<file path="src/rtl/instr_decode_ctrl.sv">
// Multi-cycle fetch/decode/execute sequencer for the 16-bit core.
// Decodes IR into register-file addresses and per-state datapath controls.
module instr_decode_ctrl #(
  parameter logic [15:0] RESET_PC = 16'h0000
) (
  input  logic        clk,
  input  logic        rst,
  output logic        imem_req,
  input  logic        imem_ack,
  input  logic [15:0] imem_data,
  input  logic        alu_zero,
  input  logic [15:0] br_target,
  input  logic        mem_done,
  output logic [3:0]  A_ReadReg1RT,
  output logic [3:0]  A_ReadReg2RT,
  output logic [3:0]  A_Offset,
  output logic [3:0]  A_RegSWLW,
  output logic [3:0]  A_WriteRegRT_BT,
  output logic        C_RegDstWrite,
  output logic        C_RegWrite,
  output logic        C_MemToReg,
  output logic        C_MemRead,
  output logic        C_MemWrite,
  output logic [2:0]  alu_op,
  output logic [15:0] pc,
  output logic        halted,
  output logic        illegal
);

  typedef enum logic [2:0] {
    S_FETCH, S_DECODE, S_EXEC, S_MEM, S_WB, S_HALT
  } state_t;

  state_t      state, state_nx;
  logic [15:0] ir;
  logic [3:0]  op;
  logic        is_r, is_lw, is_sw, is_beq;
  logic        is_jmp, is_halt, is_ill;

  assign op      = ir[15:12];
  assign is_r    = (op[3:2] == 2'b00);
  assign is_lw   = (op == 4'h4);
  assign is_sw   = (op == 4'h5);
  assign is_beq  = (op == 4'h6);
  assign is_jmp  = (op == 4'h7);
  assign is_halt = (op == 4'hF);
  assign is_ill  = op[3] && !is_halt;

  assign A_ReadReg1RT    = ir[7:4];
  assign A_ReadReg2RT    = ir[3:0];
  assign A_Offset        = ir[3:0];
  assign A_RegSWLW       = ir[11:8];
  assign A_WriteRegRT_BT = is_beq ? ir[3:0] : ir[11:8];

  always_ff @(posedge clk) begin
    if (!rst) state <= S_FETCH;
    else      state <= state_nx;
  end

  always_comb begin
    state_nx = state;
    unique case (state)
      S_FETCH:  if (imem_ack) state_nx = S_DECODE;
      S_DECODE: begin
        if (is_halt)               state_nx = S_HALT;
        else if (is_jmp || is_ill) state_nx = S_FETCH;
        else                       state_nx = S_EXEC;
      end
      S_EXEC: begin
        if (is_r)                 state_nx = S_WB;
        else if (is_lw || is_sw)  state_nx = S_MEM;
        else                      state_nx = S_FETCH;
      end
      S_MEM:  if (mem_done) state_nx = is_lw ? S_WB : S_FETCH;
      S_WB:   state_nx = S_FETCH;
      S_HALT: state_nx = S_HALT;
      default: state_nx = S_FETCH;
    endcase
  end

  // Outputs stay quiet while reset is held, even though state is FETCH.
  always_comb begin
    imem_req      = 1'b0;
    C_RegDstWrite = 1'b0;
    C_RegWrite    = 1'b0;
    C_MemToReg    = 1'b0;
    C_MemRead     = 1'b0;
    C_MemWrite    = 1'b0;
    alu_op        = 3'd0;
    if (rst) begin
      unique case (state)
        S_FETCH: imem_req = 1'b1;
        S_EXEC: begin
          unique case (1'b1)
            is_r:    alu_op = op[2:0];
            is_beq:  alu_op = 3'd1;
            default: alu_op = 3'd0;
          endcase
        end
        S_MEM: begin
          C_MemRead  = is_lw;
          C_MemWrite = is_sw;
        end
        S_WB: begin
          C_RegWrite    = 1'b1;
          C_MemToReg    = is_lw;
          C_RegDstWrite = is_r;
        end
        default: ;
      endcase
    end
  end

  always_ff @(posedge clk) begin
    if (!rst) begin
      pc      <= RESET_PC;
      ir      <= 16'h0000;
      halted  <= 1'b0;
      illegal <= 1'b0;
    end else begin
      unique case (state)
        S_FETCH: begin
          if (imem_ack) begin
            ir <= imem_data;
            pc <= pc + 16'd1;
          end
        end
        S_DECODE: begin
          if (is_jmp)  pc      <= {4'h0, ir[11:0]};
          if (is_halt) halted  <= 1'b1;
          if (is_ill)  illegal <= 1'b1;
        end
        S_EXEC: begin
          if (is_beq && alu_zero) pc <= br_target;
        end
        default: ;
      endcase
    end
  end

endmodule
</file>
<file path="config.mk">
export PLATFORM = asap7
export DESIGN_NAME = instr_decode_ctrl
export DESIGN_NICKNAME = d
export VERILOG_FILES = /design/src/rtl/instr_decode_ctrl.sv
export SDC_FILE = /design/constraint.sdc
export NUM_CORES = 1
export LEC_CHECK = 0
export BUFFER_PORTS_ARGS = -buffer_cell BUFx4_ASAP7_75t_R
export CORE_ASPECT_RATIO = 0.9
export CORE_MARGIN = 2.5
export CORE_UTILIZATION = 55
export CORNER = WC
export DETAILED_ROUTE_END_ITERATION = 8
export PLACE_DENSITY = 0.88
export SLEW_MARGIN = 20
export SYNTH_ARGS = -nofsm -noshare
export SYNTH_HDL_FRONTEND = slang
export SYNTH_SLANG_ARGS = --single-unit
</file>
<file path="constraint.sdc">
# times in ps, capacitances in fF
create_clock -name clk -period 740 [get_ports clk]
set_clock_uncertainty 10 [all_clocks]
set_input_delay 148 -clock clk [delete_from_list [all_inputs] [get_ports clk]]
set_output_delay 148 -clock clk [all_outputs]
set_load 2 [all_outputs]
</file>
# Word level (Yosys, flattened, before mapping)
# Cells that the tools add are included.
[classes]
n_mux = 28
reduce_logical = 13
addsub = 1
eq_ne = 14
[op_table]
columns = ["cell", "count"]
rows = [
  ["16-bit two-way mux", 3],
  ["16-bit case mux with 3 select lines", 1],
  ["3-bit two-way mux", 7],
  ["16-bit by 1-bit adder with 16-bit output, second input constant", 1],
  ["4-bit by 3-bit equality test with 1-bit output, second input constant", 4],
  ["3-bit case mux with 5 select lines", 1],
  ["1-bit two-way mux", 12],
  ["2-bit != test, second input constant", 4],
  ["2-bit AND reduction", 4],
  ["3-bit by 2-bit equality test with 1-bit output, second input constant", 2],
  ["3-bit equality test, second input constant", 2],
  ["3-bit case mux with 2 select lines", 1],
  ["4-bit equality test, second input constant", 1],
  ["2-bit two-way mux", 2],
  ["4-bit two-way mux", 1],
  ["4-bit AND reduction", 1],
  ["3-bit by 1-bit equality test with 1-bit output, second input constant", 1],
  ["3-bit logical NOT", 1],
  ["3-bit nonzero test", 1],
  ["1-bit logical AND", 2],
  ["2-bit logical NOT", 1],
  ["1-bit logical OR", 2],
  ["1-bit logical NOT", 1],
]
[word_totals]
output_inout_bits = 47
input_bits = 37
register_bits = 37
elab_cells = 61

# Logic depth before layout (Yosys ltp)
# Gate-level depths: netlist (run 1).
[depth]
depth_word = 7
depth_mapped = 8

# Worst setup path before layout (run 1)
# No wires, ideal clock.
[synth_path]
kind = "input -> register"
from = "in alu_zero"
to = "reg pc[10]"
setup_slack_ps = 272.4
arrival_time_ps = 449.2
required_time_ps = 721.5
cell_stages = 7
path_buffers = 3
cell_sequence = "INVx1 OR5x1 AO221x1 BUFx2 BUFx3 OA211x2 BUFx2"
[synth_via]
elab_chain_cells = 3
[synth_lines]
columns = ["element", "line_no", "source"]
rows = [
  ["start, declared", "11", "input logic alu_zero,"],
  ["1-bit logical AND", "134", "if (is_beq && alu_zero) pc <= br_target;"],
  ["2-bit != test (no line)", "-", ""],
  ["4-bit AND reduction (no line)", "-", ""],
  ["end signal, assigned", "125", "pc <= pc + 16'd1;"],
  ["end signal, assigned", "129", "if (is_jmp) pc <= {4'h0, ir[11:0]};"],
  ["end signal, assigned", "134", ""],
  ["end, declared", "25", "output logic [15:0] pc,"],
]
# No other way between the ends.
# A chain may end at the register's enable or synchronous reset.

# Final worst setup path (run 1)
[layout_path]
from = "reg state[1]"
to = "out alu_op[1]"
[layout_via]
elab_chain_cells = 3
[layout_lines]
columns = ["element", "line_no", "source"]
rows = [
  ["start, declared", "34", "state_t state, state_nx;"],
  ["start signal, assigned", "57", "else state <= state_nx;"],
  ["3-bit by 2-bit equality test with 1-bit output", "91", "unique case (state)"],
  ["3-bit two-way mux", "91", ""],
  ["3-bit two-way mux", "90", "if (rst) begin"],
  ["end, declared", "24", "output logic [2:0] alu_op,"],
]
# No other way between the ends.

==> impl_metrics.csv, run 1 <==
group,metric,value,unit
sta,hold-worst-slack,69.46,ps
worst_setup_path,crit_end,"alu_op[1]",
worst_setup_path,path_class,"reg -> out",
placement,port_buffers,82,
cts,cts_resized,0,
worst_setup_path,rrSetupSlack,164,ps
sta,fmax,1625,MHz
cells_and_area,synthToLayoutAreaGrowth,14.74,%
sta,rsz0062_at_grt,"false",
placement,gp_congestion,0.5647,
power,powerDensity,5022,nW/um^2
cts,clockBufferDepth,2,
worst_setup_path,critPathLaunchType,"flip-flop",
synthesis,ys_types,34,
global_routing,grt_pass1_wl,1.342,mm
detailed_routing,dr_total_vias,2865,
floorplanning,io_pins,84,
synthesis,synthesis.nets,367,
detailed_routing,drtIter0Drc,91,
floorplanning,fp.dieW,13.63,um
detailed_routing,m4_length,149,um
floorplanning,initial_core_util,0.5683,
floorplanning,rows,28,
worst_setup_path,crit_path_start,"state[1]",
sta,setup_tns,0,ps
run,drv_cap,0,
cells_and_area,fillers,364,
detailed_routing,routed_wl,886,um
placement,hpwl,708.4,um
power,switchingPower,78.86,uW
detailed_routing,viasPerCell,7.022,
worst_setup_path,critical_path_arrival,457,ps
synthesis,seq_area_frac_synth,0.2925,
cts,h-tree-depth,2,
cts,worstSkewPairLatency,79,ps
global_routing,grt_pass1_vias,2646,
cells_and_area,final_common_cell,"BUFx4",
worst_setup_path,rr_worst_depth,4,
detailed_routing,first_pass_iters,4,
worst_setup_path,r2r-start,"state[2]",
detailed_routing,drc_errors,0,
power,ir_worst_vdd,1.387,mV
synthesis,ys_seq_elements,37,
detailed_routing,wire_per_inst,2.172,um
worst_setup_path,critPathCaptureType,"primary output",
cells_and_area,final_cell_mix,"BUFx4, INVx1, DFFHQNx1, OA211x2, AO21x1",
power,swShare,0.3710,
power,p_seq_frac,0.370,
worst_setup_path,r2r_end,"pc[12]",
sta,period_share,0.8315,
cts,cts.sinks,37,
cts,post-cts-setup-buffers,0,
cts,cts_tree,"built",
cells_and_area,final_nets,389,
status,status,"finished, final reports clean",
global_routing,grt_max_degree,43,
global_routing,grt_overflow,0,
power,leakagePower,0.5813,uW
sta,max-slew-margin-rel,0.3702,
worst_setup_path,worstPathRequired,582,ps
detailed_routing,drt-m2-wl,297,um
sta,period_needed,615.3,ps
power,power.internal,133.1,uW
cts,cts_buffers,5,
detailed_routing,dr_wl_m3,378,um
sta,drv_slew,0,
power,pwr-share-clk,0.108,
cells_and_area,layout-drive-gt1-share,0.4403,
worst_setup_path,crit_fanout,11,
sta,final-hold-violation-count,0,
cts,holdBufCountCts,0,
floorplanning,die_area,174.1,sq um
sta,setup-violations-final,0,
synthesis,syn-cell-area,36.89,sq um
cts,path_clk_slew,51,ps
hold_path,hold_class,"reg -> reg",
global_routing,grtUsageTotal,0.05999,
cts,cts_root_buf,"BUFx2",
floorplanning,fp.coreArea,64.91,sq um
synthesis,yosys_warnings,1,
floorplanning,die_y,12.77,um
sta,worst_pin_slew,201.5,ps
synthesis,synth_cells,330,
synthesis,synth_area_per_cell,0.1118,sq um
detailed_routing,postRouteAntennaNets,0,
cells_and_area,diodes,0,
power,p_comb_frac,0.521,
## synth_stat cells, drive strengths merged
| master | n | area (sq um) |
|---|---|---|
| AO21 | 26 | 2.274 |
| AND5 | 1 | 0.1166 |
| NOR2 | 3 | 0.2624 |
| AO32 | 7 | 0.8165 |
| AOI211 | 1 | 0.1750 |
| OA211 | 27 | 3.149 |
| AND4 | 4 | 0.4082 |
| OA21 | 17 | 1.735 |
| XNOR2 | 3 | 0.4811 |
| DFFHQN | 37 | 10.79 |
| XOR2 | 2 | 0.3208 |
| OR3 | 10 | 0.8894 |
| OR2 | 3 | 0.2916 |
| OR5 | 2 | 0.2479 |
| AO222 | 1 | 0.1750 |
| BUF | 70 | 5.351 |
| NAND2 | 20 | 1.750 |
| AOI21 | 3 | 0.3499 |
| OR4 | 9 | 0.9477 |
| AND2 | 5 | 0.4374 |
| AO22 | 4 | 0.5249 |
| AO221 | 4 | 0.5832 |
| TIELO | 1 | 0.04374 |
| NOR3 | 1 | 0.1604 |
| OAI21 | 5 | 0.5832 |
| INV | 40 | 1.750 |
| AOI22 | 3 | 0.4374 |
| AND3 | 21 | 1.837 |
## registers in the layout, summed over array words and instances (netlist names)
register	flops
ir	16
pc	16
state	3
halted	1
illegal	1
## worst max-delay path, cell delays in order (launching register included)
cell and delay [ps]:
DFFHQNx1 132, INVx1 68, AND3x1 69, AND5x1 68
BUFx4 41
## cell families after synthesis
logic type	count (synthesis)	synth area share
xor gates and xnor gates	5	0.02174
buffers and inverters	110	0.1925
other	1	0.001186
AOI/OAI and AO/OA	98	0.2929
DFF	37	0.2925
and+or+nand+nor	79	0.1992
## metrics by stage
step / instances / setup WS, ps / util / area, sq um / total power, uW
after CTS: 408 / 126.0 / 0.6521 / 42.33 / 213.4
final: 408 / 124.7 / 0.6521 / 42.33 / 212.6
after global placement: 401 / 190.7 / 0.6435 / 41.77 / 190.3
after floorplan: 330 / 272.4 / - / 36.89 / 175.7
after detailed placement: 401 / 178.7 / 0.6435 / 41.77 / 192.2
after global routing: 408 / 104.9 / 0.6521 / 42.33 / 220.9
## layout make-up
type                            instances  area (sq um)  area share
Tap cell                               56         1.633     0.03858
Sequential cell                        37         10.79      0.2549
Timing Repair Buffer                   85         8.588      0.2029
Tie cell                                1       0.04374    0.001033
Inverter                               40         1.750     0.04134
Clock buffer                            7        0.5540     0.01309
Multi-Input combinational cell        182         18.97      0.4482
## how the worst min path moves through the flow
stage / startpoint / endpoint / cells past startpoint
3_5_place_dp: halted / halted / 1
3_3_place_gp: halted / halted / 1
6_report: halted / halted / 1
2_1_floorplan: halted / halted / 1
4_1_cts: halted / halted / 1
5_1_grt: halted / halted / 1
## per-layer routing
layer	vias up	GRT usage	share of wire
M4	52	0.04501	0.17
M5	0	0.02749	0.069
M1	1145	-	-
M6	0	0	0
M3	225	0.1074	0.43
M7	-	0	0
M2	1443	0.1165	0.34
## power by group through the flow
stage	clock [uW]	combinational, uW	sequential, uW
2_1_floorplan	0	98.7	76.9
5_1_grt	24.5	117	79.7
3_5_place_dp	0	111	80.8
3_3_place_gp	0	110	80.4
4_1_cts	23.0	112	78.6
6_report	23.0	111	78.7
No activity file was read; power rests on OpenSTA's default activity.
==> run 2: changes to the inputs <==
Settings changed: CORE_UTILIZATION 55 to 48, PLACE_DENSITY 0.88 to 0.82.
Clock period 740 ps to 550 ps, I/O delays scaled along.
==> impl_metrics.csv, run 2 (same netlist as run 1, synthesis figures left out) <==
group,metric,value,unit
floorplanning,initial_core_util,0.4961,
power,powerDensity,6729,nW/um^2
floorplanning,fp.coreArea,74.36,sq um
global_routing,grt_max_degree,27,
cts,worstSkewPairLatency,79,ps
cts,h-tree-depth,2,
floorplanning,die_area,189.6,sq um
global_routing,grt_pass1_vias,2675,
placement,dpl.cell_count,410,
cts,cts_buffers,5,
worst_setup_path,worstPathRequired,430,ps
cts,clockBufferDepth,2,
sta,final-hold-violation-count,0,
sta,max-slew-margin-rel,0.3806,
cells_and_area,diodes,0,
global_routing,grt_pass1_wl,1.405,mm
detailed_routing,wire_per_inst,2.199,um
placement,dp_slack,58.46,ps
sta,setup_ws,15.52,ps
run,drv_cap,0,
cells_and_area,utilization,0.5814,
cts,path_clk_slew,52,ps
placement,hpwl,730.4,um
cts,cts.sinks,37,
worst_setup_path,critical_path_arrival,414,ps
cells_and_area,final_cell_mix,"BUFx4, INVx1, DFFHQNx1, OA211x2, AO21x1",
sta,period_share,0.9718,
cells_and_area,synthToLayoutAreaGrowth,17.19,%
detailed_routing,drtIter0Drc,146,
power,ir_worst_vdd,1.620,mV
power,leakagePower,0.5944,uW
global_routing,grtUsageTotal,0.05779,
floorplanning,die_y,13.32,um
cells_and_area,layout-drive-gt1-share,0.4641,
worst_setup_path,critPathCaptureType,"primary output",
cts,cts_tree,"built",
detailed_routing,drc_errors,0,
global_routing,grt_overflow,0,
sta,fmax,1871,MHz
sta,worst_pin_slew,198.2,ps
floorplanning,rows,30,
worst_setup_path,critPathLaunchType,"flip-flop",
cells_and_area,final_nets,399,
detailed_routing,postRouteAntennaNets,0,
sta,rsz0062_at_grt,"false",
detailed_routing,routed_wl,928,um
sta,period_needed,534.5,ps
detailed_routing,viasPerCell,7.028,
worst_setup_path,crit_fanout,5,
cts,cts_root_buf,"BUFx2",
cells_and_area,final_cell_count_no_fill,422,
sta,setup-violations-final,0,
cells_and_area,final_common_cell,"BUFx4",
hold_path,hold_class,"reg -> reg",
cells_and_area,fillers,400,
sta,hold-worst-slack,68.52,ps
floorplanning,fp.dieW,14.24,um
detailed_routing,first_pass_iters,4,
status,status,"finished, final reports clean",
worst_setup_path,path_class,"reg -> out",
placement,gp_congestion,0.5477,
placement,port_buffers,82,
sta,drv_slew,0,
sta,setup_tns,0,ps
cells_and_area,top_regs,"ir (16), pc (16), state (3)",
detailed_routing,dr_total_vias,2966,
floorplanning,io_pins,84,
## run 2: cell types whose count changed in the layout (fill, tap and decap cells not counted), sizes merged
cell  delta
BUF     +10
## run 2: repair_timing
item | CTS | global route
setup buffers | 0 | 5
hold buffers | 0 | 0
endpoints found under the setup margin | 7 | 5
gates resized for setup | 2 | 1
## run 2: cell type report
class,count,area (sq um),share of cell area
Clock buffer,7,0.5540,0.01282
Inverter,40,1.750,0.04047
Multi-Input combinational cell,182,18.98,0.4391
Sequential cell,37,10.82,0.2503
Tap cell,60,1.750,0.04047
Tie cell,1,0.04374,0.001012
Timing Repair Buffer,95,9.331,0.2159
## run 2: power breakdown
group          total [uW]  leakage [uW]  internal [uW]  switching [uW]
sequential            104         0.102           87.7            16.4
clock                30.9       0.00754           11.2            19.7
combinational         156         0.485           83.2            72.1
total                 291         0.594            182             108
## run 2: worst paths after layout
path                      to  cells after the start    from  slack [ps]
hold reg to reg       halted                      1  halted          69
setup / recovery  C_MemWrite                      5  ir[14]          16
setup reg to reg      pc[11]                      7  ir[14]          47
hold / removal        halted                      1  halted          69
## run 2: through the flow
| stage | total power [uW] | instance area, sq um |
|---|---|---|
| floorplan | 236.2 | 36.89 |
| global placement | 259.1 | 42.27 |
| detailed placement | 261.2 | 42.27 |
| CTS | 289.9 | 42.85 |
| global route | 302.8 | 43.23 |
| finish | 290.9 | 43.23 |
## run 2: per-layer routing
layer | global-route usage | wire (um) | share of wire | up-vias
M4 | 0.04095 | 138 | 0.15 | 56
M1 | - | - | - | 1165
M7 | 0 | 0 | 0 | -
M6 | 0 | 0 | 0 | 0
M3 | 0.1017 | 407 | 0.44 | 211
M2 | 0.1182 | 314 | 0.34 | 1534
M5 | 0.02462 | 66 | 0.071 | 0
## run 2: critical path, cell delays in order (launching register included)
cell	delay [ps]
DFFHQNx1	106
INVx1	35
AND3x1	52
AND4x1	62
AND3x1	42
BUFx4	38
==> run 3: changes to the inputs <==
Settings changed: PLACE_DENSITY 0.82 to not set, PLACE_DENSITY_LB_ADDON set to 0.12.
==> impl_metrics.csv, run 3 (same netlist as run 1, synthesis figures left out) <==
group,metric,value,unit
status,status,"finished, final reports clean",
cts,h-tree-depth,2,
worst_setup_path,critPathLaunchType,"flip-flop",
cts,worstSkewPairLatency,80,ps
placement,dp_slack,34.50,ps
cells_and_area,final_common_cell,"BUFx4",
cts,cts_buffers,5,
detailed_routing,dr_total_vias,2889,
floorplanning,rows,30,
cts,holdBufCountCts,0,
cts,cts_root_buf,"BUFx2",
power,powerDensity,6880,nW/um^2
floorplanning,fp.dieW,14.24,um
sta,setup_tns,0,ps
sta,fmax,1887,MHz
sta,worst_pin_slew,198.2,ps
cells_and_area,final_nets,397,
detailed_routing,routed_wl,925,um
cells_and_area,synthToLayoutAreaGrowth,17.47,%
worst_setup_path,critical_path_arrival,410,ps
cells_and_area,top_regs,"ir (16), pc (16), state (3)",
global_routing,grt_max_degree,30,
sta,setup_ws,19.94,ps
detailed_routing,first_pass_iters,4,
floorplanning,io_pins,84,
global_routing,grt_pass1_vias,2648,
detailed_routing,postRouteAntennaNets,0,
global_routing,grt_overflow,0,
global_routing,grt_pass1_wl,1.382,mm
worst_setup_path,crit_fanout,9,
sta,drv_slew,0,
power,pwr-share-clk,0.134,
power,swShare,0.3636,
worst_setup_path,path_class,"reg -> out",
power,switchingPower,108.4,uW
power,power.internal,189.1,uW
sta,hold-worst-slack,68.39,ps
worst_setup_path,crit_end,"C_MemRead",
cells_and_area,final_cell_mix,"BUFx4, INVx1, DFFHQNx1, OA211x2, AO21x1",
sta,setup-violations-final,0,
cts,cts.sinks,37,
placement,port_buffers,82,
power,p_comb_frac,0.518,
power,ir_worst_vdd,1.676,mV
cells_and_area,layout-drive-gt1-share,0.4654,
worst_setup_path,rrSetupSlack,57,ps
floorplanning,initial_core_util,0.4961,
power,p_seq_frac,0.348,
cts,cts_tree,"built",
hold_path,hold_class,"reg -> reg",
worst_setup_path,r2r_end,"pc[12]",
worst_setup_path,path_cells,"AND3x1, AND4x1, AND3x1, BUFx4",
hold_path,holdCritStartpoint,"halted",
cts,clockBufferDepth,2,
detailed_routing,m4_length,110,um
detailed_routing,viasPerCell,6.862,
sta,period_share,0.9638,
global_routing,grtUsageTotal,0.05760,
cts,path_clk_slew,56,ps
power,leakagePower,0.5973,uW
sta,final-hold-violation-count,0,
worst_setup_path,critPathCaptureType,"primary output",
floorplanning,die_area,189.6,sq um
detailed_routing,wire_per_inst,2.197,um
sta,max-slew-margin-rel,0.3807,
sta,period_needed,530.1,ps
placement,gp_congestion,0.5512,
worst_setup_path,r2r-start,"state[0]",
worst_setup_path,crit_path_start,"ir[15]",
detailed_routing,drtIter0Drc,92,
floorplanning,die_y,13.32,um
floorplanning,fp.coreArea,74.36,sq um
run,drv_cap,0,
worst_setup_path,cp_slowest_stage_delay,125,ps
detailed_routing,dr_wl_m3,405,um
detailed_routing,topRoutingLayerUsed,"M5",
worst_setup_path,path_common_cell,"AND3x1",
worst_setup_path,worstPathRequired,430,ps
worst_setup_path,rr_worst_depth,5,
worst_setup_path,cp_slowest_cell,"DFFHQNx1",
detailed_routing,drc_errors,0,
cells_and_area,diodes,0,
placement,hpwl,722.6,um
detailed_routing,drt-m2-wl,330,um
power,power,298.1,uW
run 3: power groups by stage:
stage	Clock, uW	Combinational [uW]	Sequential, uW
detailed placement	0	153	108
global placement	0	152	108
CTS	40.1	153	105
global route	42.2	163	105
finish	39.9	154	104
floorplan	0	133	103
run 3: how the worst min path moves through the flow:
| stage | endpoint | slack (ps) | cells past startpoint |
|---|---|---|---|
| floorplan | halted | 66 | 1 |
| CTS | halted | 69 | 1 |
| finish | halted | 68 | 1 |
| global route | ir[9] | 64 | 2 |
| detailed placement | halted | 70 | 1 |
| global placement | halted | 69 | 1 |
run 3: cell type report:
class,instances,area (sq um)
timing repair buffer,93,9.171
fill,449,31.03
inverter,40,1.750
tie,1,0.04374
clock buffer,8,0.8019
multi-input combinational,182,19.00
sequential,37,10.82
tap,60,1.750
run 3: worst max-delay path: cells and delay by family, from the launching register on:
family,cells,cell delay (ps)
buffers and inverters,1,39
DFF,1,125
and+or+nand+nor,3,164
run 3: layer usage:
layer / vias up / track usage
M1: 1162 / -
M2: 1518 / 0.1160
M3: 154 / 0.1000
M4: 55 / 0.03883
M5: 0 / 0.03030
M6: 0 / 0
M7: - / 0
run 3: timing repair:
| action | in CTS | in global routing |
|---|---|---|
| endpoints found under the setup margin | 8 | 9 |
| setup buffers | 0 | 4 |
| gates resized for setup | 2 | 2 |
| gates cloned | 0 | 0 |
run 3: stage by stage:
stage | cell area (sq um) | std cells | util
after floorplan | 36.89 | 330 | -
after global placement | 42.18 | 409 | 0.5673
after detailed placement | 42.18 | 409 | 0.5673
after CTS | 43.01 | 417 | 0.5784
after global routing | 43.33 | 421 | 0.5827
final | 43.33 | 421 | 0.5827
